File: src/rtl/feedback_packet_rx.sv
// Receive-side packet filter feeding the Q-table updater: collects a header+field packet,
// filters on type mask / own source ID, then hands fields over with an en/done handshake.
// Optional word5 XOR checksum check: define FEEDBACK_RX_CHECKSUM_EN.
//
// state       | meaning
// S_IDLE      | waiting for a header word (in_sop)
// S_COLLECT   | storing payload words into shadow fields
// S_CHECK     | filter decision; copy shadows to outputs on accept
// S_ISSUE     | raise en, count packet, arm done timer
// S_WAIT_DONE | link stalled until upd_done or timer expiry
module feedback_packet_rx #(
  parameter int          WORD_WIDTH   = 16,
  parameter logic [7:0]  ACCEPT_MASK  = 8'b0000_0110,
  parameter int          DONE_TIMEOUT = 64
) (
  input  logic                  clock,
  input  logic                  nrst,
  input  logic [WORD_WIDTH-1:0] node_id,
  input  logic [WORD_WIDTH-1:0] in_data,
  input  logic                  in_valid,
  input  logic                  in_sop,
  output logic                  in_ready,
  output logic [WORD_WIDTH-1:0] fSourceID,
  output logic [WORD_WIDTH-1:0] fClusterID,
  output logic [WORD_WIDTH-1:0] fEnergyLeft,
  output logic [WORD_WIDTH-1:0] fQValue,
  output logic [2:0]            packetType,
  output logic                  en,
  input  logic                  upd_done,
  output logic                  busy,
  output logic [15:0]           pkt_count,
  output logic [15:0]           drop_count,
  output logic                  timeout_err
`ifdef FEEDBACK_RX_CHECKSUM_EN
  ,
  output logic                  chk_err
`endif
);

`ifdef FEEDBACK_RX_CHECKSUM_EN
  localparam logic [2:0] LAST_IDX = 3'd5;
`else
  localparam logic [2:0] LAST_IDX = 3'd4;
`endif
  localparam int            TW      = $clog2(DONE_TIMEOUT + 1);
  localparam logic [TW-1:0] TO_LOAD = TW'(DONE_TIMEOUT - 1);

  typedef enum logic [2:0] {
    S_IDLE,
    S_COLLECT,
    S_CHECK,
    S_ISSUE,
    S_WAIT_DONE
  } state_t;

  state_t                r_state;
  logic [2:0]            r_idx;
  logic [2:0]            r_type;
  logic [WORD_WIDTH-1:0] r_sh_src, r_sh_clu, r_sh_eng, r_sh_q;
  logic [WORD_WIDTH-1:0] r_src, r_clu, r_eng, r_q;
  logic [2:0]            r_pkt_type;
  logic                  r_in_ready, r_en, r_busy, r_to_err;
  logic [15:0]           r_pkt_cnt, r_drop_cnt;
  logic [TW-1:0]         r_timer;

  logic                  w_xfer;
  logic                  w_chk_bad;
  logic                  w_drop;
  logic [2:0]            w_hdr_type;

`ifdef FEEDBACK_RX_CHECKSUM_EN
  logic [WORD_WIDTH-1:0] r_sh_chk;
  logic [WORD_WIDTH-1:0] r_xor;
  logic                  r_chk_err;
  assign w_chk_bad = (r_xor != r_sh_chk);
  assign chk_err   = r_chk_err;
`else
  assign w_chk_bad = 1'b0;
`endif

  assign w_xfer     = in_valid && r_in_ready;
  assign w_hdr_type = in_data[WORD_WIDTH-1 -: 3];
  assign w_drop     = !ACCEPT_MASK[r_type] || (r_sh_src == node_id) || w_chk_bad;

  function automatic logic [15:0] sat_inc(input logic [15:0] v);
    return (v == 16'hFFFF) ? v : v + 16'd1;
  endfunction

  always_ff @(posedge clock or negedge nrst) begin
    if (!nrst) begin
      r_state    <= S_IDLE;
      r_idx      <= 3'd0;
      r_type     <= 3'd0;
      r_sh_src   <= '0;
      r_sh_clu   <= '0;
      r_sh_eng   <= '0;
      r_sh_q     <= '0;
      r_src      <= '0;
      r_clu      <= '0;
      r_eng      <= '0;
      r_q        <= '0;
      r_pkt_type <= 3'd0;
      r_in_ready <= 1'b0;
      r_en       <= 1'b0;
      r_busy     <= 1'b0;
      r_to_err   <= 1'b0;
      r_pkt_cnt  <= 16'd0;
      r_drop_cnt <= 16'd0;
      r_timer    <= '0;
`ifdef FEEDBACK_RX_CHECKSUM_EN
      r_sh_chk   <= '0;
      r_xor      <= '0;
      r_chk_err  <= 1'b0;
`endif
    end else begin
      r_en <= 1'b0;
      case (r_state)
        S_IDLE: begin
          r_in_ready <= 1'b1;
          if (w_xfer && in_sop) begin
            r_type  <= w_hdr_type;
            r_idx   <= 3'd1;
            r_state <= S_COLLECT;
`ifdef FEEDBACK_RX_CHECKSUM_EN
            r_xor   <= in_data;
`endif
          end
        end
        S_COLLECT: begin
          if (w_xfer) begin
            if (in_sop) begin
              // restart on a fresh header; the abandoned partial counts as a drop
              r_drop_cnt <= sat_inc(r_drop_cnt);
              r_type     <= w_hdr_type;
              r_idx      <= 3'd1;
`ifdef FEEDBACK_RX_CHECKSUM_EN
              r_xor      <= in_data;
`endif
            end else begin
              case (r_idx)
                3'd1:    r_sh_src <= in_data;
                3'd2:    r_sh_clu <= in_data;
                3'd3:    r_sh_eng <= in_data;
                3'd4:    r_sh_q   <= in_data;
`ifdef FEEDBACK_RX_CHECKSUM_EN
                3'd5:    r_sh_chk <= in_data;
`endif
                default: ;
              endcase
`ifdef FEEDBACK_RX_CHECKSUM_EN
              if (r_idx != LAST_IDX) r_xor <= r_xor ^ in_data;
`endif
              r_idx <= r_idx + 3'd1;
              if (r_idx == LAST_IDX) begin
                r_state    <= S_CHECK;
                r_in_ready <= 1'b0;
              end
            end
          end
        end
        S_CHECK: begin
          if (w_drop) begin
            r_drop_cnt <= sat_inc(r_drop_cnt);
            r_in_ready <= 1'b1;
            r_state    <= S_IDLE;
`ifdef FEEDBACK_RX_CHECKSUM_EN
            if (w_chk_bad) r_chk_err <= 1'b1;
`endif
          end else begin
            r_src      <= r_sh_src;
            r_clu      <= r_sh_clu;
            r_eng      <= r_sh_eng;
            r_q        <= r_sh_q;
            r_pkt_type <= r_type;
            r_state    <= S_ISSUE;
          end
        end
        S_ISSUE: begin
          r_en      <= 1'b1;
          r_busy    <= 1'b1;
          r_pkt_cnt <= sat_inc(r_pkt_cnt);
          r_timer   <= TO_LOAD;
          r_state   <= S_WAIT_DONE;
        end
        S_WAIT_DONE: begin
          // done takes priority over a coincident timer expiry
          if (upd_done) begin
            r_busy     <= 1'b0;
            r_in_ready <= 1'b1;
            r_state    <= S_IDLE;
          end else if (r_timer == '0) begin
            r_to_err   <= 1'b1;
            r_busy     <= 1'b0;
            r_in_ready <= 1'b1;
            r_state    <= S_IDLE;
          end else begin
            r_timer <= r_timer - 1'b1;
          end
        end
        default: begin
          r_in_ready <= 1'b0;
          r_state    <= S_IDLE;
        end
      endcase
    end
  end

  assign in_ready    = r_in_ready;
  assign fSourceID   = r_src;
  assign fClusterID  = r_clu;
  assign fEnergyLeft = r_eng;
  assign fQValue     = r_q;
  assign packetType  = r_pkt_type;
  assign en          = r_en;
  assign busy        = r_busy;
  assign pkt_count   = r_pkt_cnt;
  assign drop_count  = r_drop_cnt;
  assign timeout_err = r_to_err;

endmodule
File: config.mk
export PLATFORM = ihp-sg13g2
export DESIGN_NAME = feedback_packet_rx
export DESIGN_NICKNAME = d
export VERILOG_FILES = /design/src/rtl/feedback_packet_rx.sv
export SDC_FILE = /design/constraint.sdc
export NUM_CORES = 1
export LEC_CHECK = 0
export BUFFER_PORTS_ARGS = -buffer_cell sg13g2_buf_1
export CAP_MARGIN = 20
export CORE_ASPECT_RATIO = 1.5
export CORE_MARGIN = 20
export CORE_UTILIZATION = 40
export DETAILED_ROUTE_END_ITERATION = 8
export PLACE_DENSITY = 0.65
export SYNTH_ARGS = -nofsm -noshare
export SYNTH_HDL_FRONTEND = slang
export SYNTH_SLANG_ARGS = --single-unit
File: constraint.sdc
create_clock -name clock -period 3.8 [get_ports clock]
set_clock_uncertainty 0.05 [all_clocks]
set_input_delay 0.38 -clock clock [delete_from_list [all_inputs] [get_ports clock]]
set_output_delay 0.38 -clock clock [all_outputs]
set_load 0.01 [all_outputs]
# [After elaboration in Yosys (flattened, before gate mapping)]
# Memory sizes are Yosys's and may differ from the RTL's.
# Cells that the tools add are included.
[word_totals] word_cells=108 register_bits=183 memories=1 mem_bits_ro=8 inputBits=37
[memory_table] name="(no name shown)" depth=8 word_bits=1 rd=1 rd_ports_with_merged_regs=0 write_ports=0 line="83" source="assign w_drop = !ACCEPT_MASK[r_type] || (r_sh_src == node_id) || w_chk_bad;"
[op_classes] order_cmp=1 n_bitwise=5 n_addsub=4 n_mux=35 n_eq_ne=20 reduce_logical=23
[ops] cell="$mux W16" n=4
[ops] cell="$mux W3" n=11
[ops] cell="$add A16 B1 Y16 const B" n=2
[ops] cell="$eq A16 B16 Y1 const B" n=2
[ops] cell="$pmux W16 S2" n=1
[ops] cell="$reduce_and A4 Y1" n=6
[ops] cell="$eq A16 B16 Y1" n=1
[ops] cell="$ne A2 B2 Y1 const B" n=8
[ops] cell="$pmux W3 S5" n=1
[ops] cell="$mux W7" n=2
[ops] cell="$pmux W7 S2" n=1
[ops] cell="$eq A3 B2 Y1 const B" n=4
[ops] cell="$pmux W3 S2" n=2
[ops] cell="$mux W1" n=10
[ops] cell="$reduce_and A3 Y1" n=3
[ops] cell="$logic_not A7 Y1" n=1
[ops] cell="$sub A7 B1 Y7 const B" n=1
[ops] cell="$eq A3 B1 Y1 const B" n=2
[ops] cell="$eq A3 B3 Y1 const B" n=2
[ops] cell="$reduce_and A2 Y1" n=3
[ops] cell="$reduce_and A6 Y1" n=1
[ops] cell="$reduce_bool A2 Y1" n=3
[ops] cell="$not A1 Y1" n=5
[ops] cell="$pmux W1 S5" n=1
[ops] cell="other kinds (10)" n=11

# [Depth between registers and ports, before layout]
# Gate-level depths: netlist (run 1).
[logic_depth] word_depth=6 ltp_mapped=9 ltp_nobuf=6

# [Worst setup path after synthesis (run 1)]
# No wires, ideal clock.
[synth_path] kind="input to register" startpoint="in node_id[0]" endpoint="reg r_drop_cnt[8], in the netlist drop_count[8]" setup_ns=0.123 n_path_buf=1 cell_stages=7 arrival_ns=1.320 path_slack_ns=2.307 path_cell_list="xor2_1 > nor4_1 > nand4_1 > a221oi_1 > buf_2 > nand4_1 > xnor2_1"
[synth_via] elab_chain_len=4
[synth_lines] item="start, declared" line="18" source="input logic [WORD_WIDTH-1:0] node_id,"
[synth_lines] item="$eq A16 B16 Y1" line="83"
[synth_lines] item="$logic_or A1 B1 Y1" line="83"
[synth_lines] item="$ne A2 B2 Y1 (no line)"
[synth_lines] item="$reduce_and A4 Y1 (no line)"
[synth_lines] item="end signal, assigned" line="133" source="r_drop_cnt <= sat_inc(r_drop_cnt);"
[synth_lines] item="end signal, assigned" line="163" source="r_drop_cnt <= sat_inc(r_drop_cnt);"
[synth_lines] item="end, declared" line="63" source="logic [15:0] r_pkt_cnt, r_drop_cnt;"
# No other way between the ends.
# A chain may end at the register's enable or synchronous reset.

# [Final worst setup path (run 1)]
[layout_path] startpoint="reg r_sh_src[0]" endpoint="reg r_src[7], in the netlist fSourceID[7]"
[layout_via] elab_chain_len=4
[layout_lines] item="start, declared" line="59" source="logic [WORD_WIDTH-1:0] r_sh_src, r_sh_clu, r_sh_eng, r_sh_q;"
[layout_lines] item="start signal, assigned" line="141" source="3'd1: r_sh_src <= in_data;"
[layout_lines] item="$eq A16 B16 Y1" line="83"
[layout_lines] item="$logic_or A1 B1 Y1" line="83"
[layout_lines] item="$not A1 Y1 (no line)"
[layout_lines] item="$reduce_and A2 Y1 (no line)"
[layout_lines] item="end signal, assigned" line="170" source="r_src <= r_sh_src;"
[layout_lines] item="end, declared" line="60" source="logic [WORD_WIDTH-1:0] r_src, r_clu, r_eng, r_q;"
# No other way between the ends.

==> results.sh, run 1 <==
export IMPL_status="complete, but fails checks"
export IMPL_failed_checks="max-fanout violations"
export IMPL_crit_path_end_kind="flip-flop"
export IMPL_die_w_um=192
export IMPL_cts_setup_buffers=0
export IMPL_syn2layout_area_growth_pct=18.6
export IMPL_combPwrFrac=0.130
export IMPL_cp_start_kind="flip-flop"
export IMPL_syn_nets=597
export IMPL_maxSlewHeadroom=0.814
export IMPL_grt_usage=0.0663
export IMPL_antenna_cells=0
export IMPL_synth_compound_area_frac=0.0243
export IMPL_clk_pin_slew_ps=30
export IMPL_io_buffers=139
export IMPL_cap_violations=0
export IMPL_first_pass_iters=4
export IMPL_synth_seq_area_share=0.643
export IMPL_synth_area_um2=13900
export IMPL_num_io_pins=140
export IMPL_period_share=0.550
export IMPL_drv_fanout=1
export IMPL_clk_path_buf_depth=3
export IMPL_multi_input_area_um2=4530
export IMPL_worst_pin_slew_ps=468
export IMPL_synth_comb_area_leader="multiplexers"
export IMPL_synth_simple_area_share=0.0777
export IMPL_startpoint="r_sh_src[0]$_DFFE_PN0P_"
export IMPL_clock_sinks=183
export IMPL_dieHeight_um=269
export IMPL_tap_cell_count=0
export IMPL_required_ps=4000
export IMPL_antenna_found_initial=0
export IMPL_reg2reg_slack_ps=1710
export IMPL_power_frac_seq=0.580
export IMPL_setup_viol=0
export IMPL_rows=59
export IMPL_cts_buffers_inserted=49
export IMPL_wl_per_cell_um=32.8
export IMPL_ys_warn_count=1
export IMPL_drc=0
export IMPL_layout_common_cells="buf_1 (189), dfrbpq_1 (183), mux2_1 (135), buf_8 (33), xor2_1 (29)"
export IMPL_synth_seq_cells=183
export IMPL_r2r_start="r_sh_src[0]$_DFFE_PN0P_"
export IMPL_viasPerCell=6.17
export IMPL_fin_nets=808
export IMPL_coreArea_um2=33900
export IMPL_die_area_um2=51700
export IMPL_layout_commonest_cell="buf_1"
export IMPL_post_dp_hpwl_um=19900
export IMPL_wl_um=25500
export IMPL_total_power_mw=6.40
export IMPL_finalCriticalPeriod_ps=2090
export IMPL_hp_class="in -> reg"
export IMPL_clk_latency_ps=370
export IMPL_arrival_ps=2290
export IMPL_cts_tree="built"
export IMPL_powerDensity_nw_per_um2=387
export IMPL_r2r_end="fSourceID[7]$_DFFE_PN0P_"
export IMPL_final_hold_violation_count=0
export IMPL_p_switching_mw=1.24
export IMPL_clock_root_buffer="buf_8"
export IMPL_final_seq_area_um2=8960
export IMPL_pwr_share_clk=0.290
export IMPL_grt_ovfl_total=0
export IMPL_start_util=0.411
export IMPL_grt_pass1_wl_um=38400
export IMPL_crit_end="fSourceID[7]$_DFFE_PN0P_"
export IMPL_ant_nets=0
export IMPL_cts_resized=0
export IMPL_reg2regPathDepth=8
export IMPL_num_fill_cells=1851
export IMPL_grt_pass1_vias=5169
export IMPL_path_max_fanout=8
export IMPL_p_leak_nw=1200
export IMPL_grt_max_degree=17
export IMPL_rsz0062_at_grt="no"
export IMPL_synth_cell_types=34
export IMPL_drive_gt1_frac=0.0720
export IMPL_p_sw_frac=0.195
export IMPL_fin_util=0.487
export IMPL_ir_worst_vdd_mv=5.19
export IMPL_drtIter0Drc=193
export IMPL_htree_levels=5
export IMPL_vias=4798
export IMPL_gp_congestion=0.523
export IMPL_critPathKind="reg -> reg"
export IMPL_netlist_instances=560
export IMPL_syn_area_per_cell_um2=24.9
export IMPL_cts_hold_buf=0
export IMPL_finalSetupTns_ps=0
export IMPL_synthMuxAreaShare=0.176
export IMPL_fmax_mhz=479
export IMPL_slew_violations=0
export IMPL_hold_depth=2
export IMPL_internal_power_mw=5.15
export IMPL_synth_xor_area_frac=0.0469
-- critical path, cell delays in order (launching register included) --
cell and delay, ps:
dfrbpq_1 200, xor2_1 110, nor4_1 200, nand4_1 310, nand2_1 210, buf_2 190
buf_1 220, buf_1 260, mux2_1 210
-- metal layers --
layer,track usage,wire length (µm),vias to the layer above
Metal5,0,0,-
Metal4,0,148,0
Metal3,0.105,11500,22
Metal2,0.166,13800,2247
Metal1,-,-,2529
-- power by group through the flow --
stage	combinational, mW	clock [mW]	sequential (mW)
after floorplan	0.539	0	3.69
after global placement	0.821	0	3.73
after detailed placement	0.841	0	3.74
after CTS	0.848	1.88	3.72
after global routing	0.916	1.96	3.77
final	0.831	1.85	3.71
-- final cells by class --
cell class | instances | area share
sequential | 183 | 0.543
timing repair buffer | 190 | 0.0836
inverter | 18 | 0.00604
clock buffer | 49 | 0.0910
multi-input combinational | 329 | 0.274
clock inverter | 9 | 0.00296
-- worst min path at each step --
stage | start | to
3_3_place_gp | packetType[2]$_DFFE_PN0P_ | packetType[2]$_DFFE_PN0P_
2_1_floorplan | r_timer[6]$_DFFE_PN0P_ | r_timer[6]$_DFFE_PN0P_
5_1_grt | in_data[3] | r_sh_q[3]$_DFFE_PN0P_
6_report | in_data[3] | r_sh_q[3]$_DFFE_PN0P_
4_1_cts | in_data[3] | r_sh_q[3]$_DFFE_PN0P_
3_5_place_dp | packetType[2]$_DFFE_PN0P_ | packetType[2]$_DFFE_PN0P_
-- per-stage QoR --
step / instances / instance area, µm² / hold slack [ps] / setup slack [ps]
after floorplan: 560 / 13900 / 217 / 2310
after global placement: 720 / 15000 / 211 / 1530
after detailed placement: 720 / 15000 / 213 / 1450
after CTS: 778 / 16500 / 178 / 1680
after global routing: 778 / 16500 / 168 / 1510
final: 778 / 16500 / 197 / 1710
-- Yosys cell counts --
| cell type | n | share of area |
|---|---|---|
| buf_4 | 6 | 0.0063 |
| nand3b_1 | 5 | 0.0046 |
| or2_1 | 5 | 0.0033 |
| and3_1 | 2 | 0.0018 |
| dfrbpq_1 | 183 | 0.64 |
| mux2_1 | 135 | 0.18 |
| nand2_2 | 2 | 0.0016 |
| buf_1 | 6 | 0.0031 |
| nand3_1 | 12 | 0.0078 |
| nand2b_1 | 6 | 0.0039 |
| nand2_1 | 21 | 0.011 |
| or4_1 | 1 | 0.0010 |
| and2_1 | 8 | 0.0052 |
| a221oi_1 | 1 | 0.0010 |
| buf_16 | 1 | 0.0033 |
| nor3_1 | 15 | 0.0098 |
| buf_8 | 1 | 0.0017 |
| xnor2_1 | 16 | 0.017 |
| a22oi_1 | 2 | 0.0016 |
| nand4_1 | 5 | 0.0039 |
| nor2b_1 | 1 | 0.00065 |
| buf_2 | 16 | 0.010 |
| nor2_1 | 9 | 0.0047 |
| and4_1 | 3 | 0.0031 |
| nor2b_2 | 2 | 0.0018 |
| xor2_1 | 29 | 0.030 |
| nor4_2 | 1 | 0.0016 |
| o21ai_1 | 18 | 0.012 |
| a21oi_1 | 14 | 0.0091 |
| or3_1 | 3 | 0.0027 |
| inv_1 | 17 | 0.0066 |
| nor4_1 | 12 | 0.0094 |
| inv_2 | 1 | 0.00052 |
| a21o_1 | 1 | 0.00091 |
-- cells by family (layout without fill, tap and decap cells) --
kind of cell | Yosys count | count (layout)
flops | 183 | 183
mux | 135 | 135
simple gates | 113 | 113
buf+inv | 48 | 266
xor+xnor | 45 | 45
compound gates | 36 | 36
No activity file was read; power rests on OpenSTA's default activity.
==> inputs of run 2 (changes only) <==
clock period = 2.06 ns   (was 3.8 ns; I/O delays follow)
==> results.sh, run 2 (synthesis gave the netlist of run 1 again) <==
export IMPL_clock_root_buffer="buf_8"
export IMPL_grt_max_degree=17
export IMPL_ant_nets=0
export IMPL_die_w_um=192
export IMPL_cts_buffers_inserted=49
export IMPL_htree_levels=5
export IMPL_grt_pass1_vias=5375
export IMPL_slew_violations=0
export IMPL_coreArea_um2=33900
export IMPL_hp_class="in -> reg"
export IMPL_cts_resized=0
export IMPL_post_place_cells=724
export IMPL_metal2_usage=0.173
export IMPL_finish_instance_area_um2=16600
export IMPL_min_delay_start="in_data[2]"
export IMPL_cts_tree="built"
export IMPL_antenna_cells=0
export IMPL_clk_path_buf_depth=3
export IMPL_r2r_end="fSourceID[3]$_DFFE_PN0P_"
export IMPL_failed_checks="max-fanout violations"
export IMPL_maxSlewHeadroom=0.864
export IMPL_path_delay_family="simple AND/OR/NAND/NOR gates"
export IMPL_placed_cell_area_um2=15000
export IMPL_grt_ovfl_total=0
export IMPL_finalCriticalPeriod_ps=1870
export IMPL_critPathKind="reg -> reg"
export IMPL_fin_nets=812
export IMPL_clock_sinks=183
export IMPL_cts_hold_buf=0
export IMPL_r2r_start="r_sh_src[11]$_DFFE_PN0P_"
export IMPL_period_share=0.909
export IMPL_grtUsagemetal3=0.108
export IMPL_crit_chain="xor2_1 > nor4_1 > nand4_1 > nand2_1 > buf_1 > buf_2 > mux2_1"
export IMPL_total_power_mw=11.8
export IMPL_grt_busiest_layer="Metal2"
export IMPL_status="complete, but fails checks"
export IMPL_layout_commonest_cell="buf_1"
export IMPL_place_ws_ps=132
export IMPL_arrival_ps=2080
export IMPL_grt_usage=0.0685
export IMPL_first_pass_iters=4
export IMPL_reg2regPathDepth=7
export IMPL_tap_cell_count=0
export IMPL_p_leak_nw=1200
export IMPL_crit_buf_inv=2
export IMPL_powerDensity_nw_per_um2=714
export IMPL_cap_violations=0
export IMPL_syn2layout_area_growth_pct=18.9
export IMPL_drv_fanout=1
export IMPL_drive_gt1_frac=0.0818
export IMPL_clk_latency_ps=370
export IMPL_worst_pin_slew_ps=340
export IMPL_fmax_mhz=534
export IMPL_die_area_um2=51700
export IMPL_hold_depth=2
export IMPL_layout_common_cells="buf_1 (185), dfrbpq_1 (183), mux2_1 (135), buf_8 (33), xor2_1 (29)"
export IMPL_start_util=0.411
export IMPL_io_buffers=139
export IMPL_wl_per_cell_um=33.4
export IMPL_gp_congestion=0.530
export IMPL_finalSetupTns_ps=0
export IMPL_crit_path_end_kind="flip-flop"
export IMPL_final_cells=782
export IMPL_crit_path_top_delay_cell="nand4_1"
export IMPL_setup_viol=0
export IMPL_reg2reg_slack_ps=190
export IMPL_path_max_fanout=8
export IMPL_rows=59
export IMPL_viasPerCell=6.25
export IMPL_fin_util=0.488
export IMPL_startpoint="r_sh_src[11]$_DFFE_PN0P_"
export IMPL_cpPeakStageDelay_ps=320
export IMPL_cp_start_kind="flip-flop"
export IMPL_vias=4888
export IMPL_required_ps=2260
export IMPL_grt_pass1_wl_um=40000
export IMPL_ir_worst_vdd_mv=6.92
export IMPL_rsz0062_at_grt="no"
export IMPL_num_io_pins=140
export IMPL_hold_slack_ps=28.2
export IMPL_metal4_usage=0
export IMPL_worst_slack_ps=188
export IMPL_cts_setup_buffers=0
export IMPL_dieHeight_um=269
export IMPL_antenna_found_initial=0
export IMPL_wl_um=26100
export IMPL_final_hold_violation_count=0
export IMPL_drc=0
export IMPL_drtIter0Drc=183
export IMPL_holdPathEnd="r_sh_src[2]$_DFFE_PN0P_"
export IMPL_clk_pin_slew_ps=30
export IMPL_post_dp_hpwl_um=20300
==> run 2: power breakdown <==
group,switching [mW],internal [mW],total (mW)
clock,1.10,2.32,3.42
sequential,0.526,6.34,6.87
combinational,0.695,0.854,1.55
==> run 2: metal layers <==
metal,routed length [µm],vias up
Metal1,-,2540
Metal2,14100,2287
Metal3,11700,61
Metal4,315,0
Metal5,0,-
==> run 2: how the worst max path moves through the flow <==
stage / cells after the start / end
global route: 7 / fQValue[10]$_DFFE_PN0P_
CTS: 7 / fSourceID[3]$_DFFE_PN0P_
global placement: 8 / fQValue[3]$_DFFE_PN0P_
finish: 7 / fSourceID[3]$_DFFE_PN0P_
floorplan: 8 / pkt_count[13]$_DFFE_PN0P_
detailed placement: 8 / fQValue[12]$_DFFE_PN0P_
==> run 2: area by class of cell <==
| type | instances | area [µm²] |
|---|---|---|
| multi-input combinational | 329 | 4530 |
| clock inverter | 9 | 49.0 |
| fill | 1824 | 17400 |
| sequential | 183 | 8960 |
| inverter | 18 | 99.8 |
| timing repair buffer | 194 | 1430 |
| clock buffer | 49 | 1500 |
==> run 2: worst register-to-register path, delay by kind of cell (launching register included) <==
| kind | cells | stage delay (ps) |
|---|---|---|
| and+or+nand+nor | 3 | 800 |
| xor gates and xnor gates | 1 | 120 |
| buffers and inverters | 2 | 380 |
| DFF | 1 | 220 |
| muxes | 1 | 180 |
==> inputs of run 3 (changes only) <==
CTS_BUF_LIST = sg13g2_buf_8   (was default)
SLEW_MARGIN = 20   (was default)
==> results.sh, run 3 (synthesis gave the netlist of run 1 again) <==
export IMPL_status="complete, but fails checks"
export IMPL_failed_checks="max-fanout violations"
export IMPL_hp_class="in -> reg"
export IMPL_io_buffers=139
export IMPL_arrival_ps=1970
export IMPL_drive_gt1_frac=0.0818
export IMPL_fin_util=0.478
export IMPL_cts_setup_buffers=0
export IMPL_cap_violations=0
export IMPL_tap_cell_count=0
export IMPL_critPathKind="reg -> reg"
export IMPL_rsz0062_at_grt="no"
export IMPL_hold_slack_ps=97.8
export IMPL_clock_sinks=183
export IMPL_crit_path_top_delay_cell="nand4_1"
export IMPL_antenna_found_initial=0
export IMPL_dieHeight_um=269
export IMPL_grt_pass1_vias=5367
export IMPL_slew_violations=0
export IMPL_required_ps=2190
export IMPL_coreArea_um2=33900
export IMPL_drv_fanout=1
export IMPL_htree_levels=5
export IMPL_grt_pass1_wl_um=39900
export IMPL_powerDensity_nw_per_um2=688
export IMPL_cts_buffers_inserted=49
export IMPL_cts_resized=0
export IMPL_final_cells=782
export IMPL_grt_ovfl_total=0
export IMPL_worst_pin_slew_ps=345
export IMPL_ir_worst_vdd_mv=5.05
export IMPL_clock_root_buffer="buf_8"
export IMPL_fmax_mhz=543
export IMPL_num_fill_cells=1849
export IMPL_die_w_um=192
export IMPL_final_hold_violation_count=0
export IMPL_grt_usage=0.0682
export IMPL_min_delay_start="in_data[4]"
export IMPL_cts_hold_buf=0
export IMPL_wl_per_cell_um=33.2
export IMPL_cp_start_kind="flip-flop"
export IMPL_ant_nets=0
export IMPL_syn2layout_area_growth_pct=16.4
export IMPL_holdPathEnd="r_sh_clu[4]$_DFFE_PN0P_"
export IMPL_grt_max_degree=17
export IMPL_fin_nets=812
export IMPL_clk_path_buf_depth=3
export IMPL_gp_congestion=0.530
export IMPL_path_max_fanout=8
export IMPL_post_dp_hpwl_um=20300
export IMPL_rows=59
export IMPL_cts_tree="built"
export IMPL_reg2reg_slack_ps=220
export IMPL_post_place_cells=724
export IMPL_cpPeakStageDelay_ps=300
export IMPL_viasPerCell=6.23
export IMPL_setup_viol=0
export IMPL_vias=4873
export IMPL_p_leak_nw=1220
export IMPL_first_pass_iters=4
export IMPL_antenna_cells=0
export IMPL_wl_um=26000
export IMPL_reg2regPathDepth=7
export IMPL_finalCriticalPeriod_ps=1840
export IMPL_layout_commonest_cell="buf_1"
export IMPL_drc=0
export IMPL_clk_pin_slew_ps=30
export IMPL_r2r_end="fSourceID[3]$_DFFE_PN0P_"
export IMPL_start_util=0.411
export IMPL_maxSlewHeadroom=0.863
export IMPL_crit_path_end_kind="flip-flop"
export IMPL_hold_depth=2
export IMPL_clk_latency_ps=300
export IMPL_layout_common_cells="buf_1 (185), dfrbpq_1 (183), mux2_1 (135), buf_8 (49), xor2_1 (29)"
export IMPL_drtIter0Drc=171
export IMPL_r2r_start="r_sh_src[11]$_DFFE_PN0P_"
export IMPL_die_area_um2=51700
export IMPL_crit_chain="xor2_1 > nor4_1 > nand4_1 > nand2_1 > buf_1 > buf_2 > mux2_1"
export IMPL_finalSetupTns_ps=0
export IMPL_worst_slack_ps=220
export IMPL_place_ws_ps=132
export IMPL_num_io_pins=140
export IMPL_period_share=0.893
==> run 3: cell count changes in the layout (fill, tap and decap cells not counted) <==
cell | before | now
buf_16 | 16 | 0
buf_8 | 33 | 49
==> run 3: critical path, delay by kind of cell (launching register included) <==
family	cells	cell delay [ps]
buf+inv	2	380
mux	1	180
simple gates	3	760
xor+xnor	1	120
flops	1	220
==> run 3: metal layers <==
metal | routed length [µm] | global-route usage
Metal2 | 14100 | 0.171
Metal3 | 11700 | 0.108
Metal4 | 227 | 0
Metal5 | 12 | 0
==> run 3: per-stage QoR <==
stage | power (mW) | area, µm²
after floorplan | 7.80 | 13900
after global placement | 8.42 | 15000
after detailed placement | 8.49 | 15000
after CTS | 11.3 | 16200
after global routing | 11.6 | 16200
final | 11.2 | 16200
==> run 3: final cells by class <==
| class | count | area, µm² | share of cell area |
|---|---|---|---|
| multi-input cells | 329 | 4530 | 0.279 |
| repair buffers | 194 | 1430 | 0.0881 |
| clock inverters | 9 | 49.0 | 0.00302 |
| clock buffers | 49 | 1160 | 0.0712 |
| flip-flops and latches | 183 | 8960 | 0.553 |
| inverters | 18 | 99.8 | 0.00615 |
==> run 3: worst max path at each step <==
stage	from	end	slack, ps	depth (start not counted)
after floorplan	r_state[2]$_DFFE_PN0P_	pkt_count[13]$_DFFE_PN0P_	710	8
after CTS	r_sh_src[0]$_DFFE_PN0P_	fSourceID[3]$_DFFE_PN0P_	180	7
after global placement	node_id[0]	fQValue[3]$_DFFE_PN0P_	210	8
after global routing	r_sh_src[11]$_DFFE_PN0P_	fQValue[1]$_DFFE_PN0P_	70	7
after detailed placement	node_id[0]	fQValue[12]$_DFFE_PN0P_	130	8
final	r_sh_src[11]$_DFFE_PN0P_	fSourceID[3]$_DFFE_PN0P_	220	7
==> run 3: report_power, final <==
part | total [mW] | switching [mW] | internal, mW
Clock | 2.75 | 1.00 | 1.75
Sequential | 6.87 | 0.523 | 6.34
Combinational | 1.55 | 0.693 | 0.854
Total | 11.2 | 2.22 | 8.95
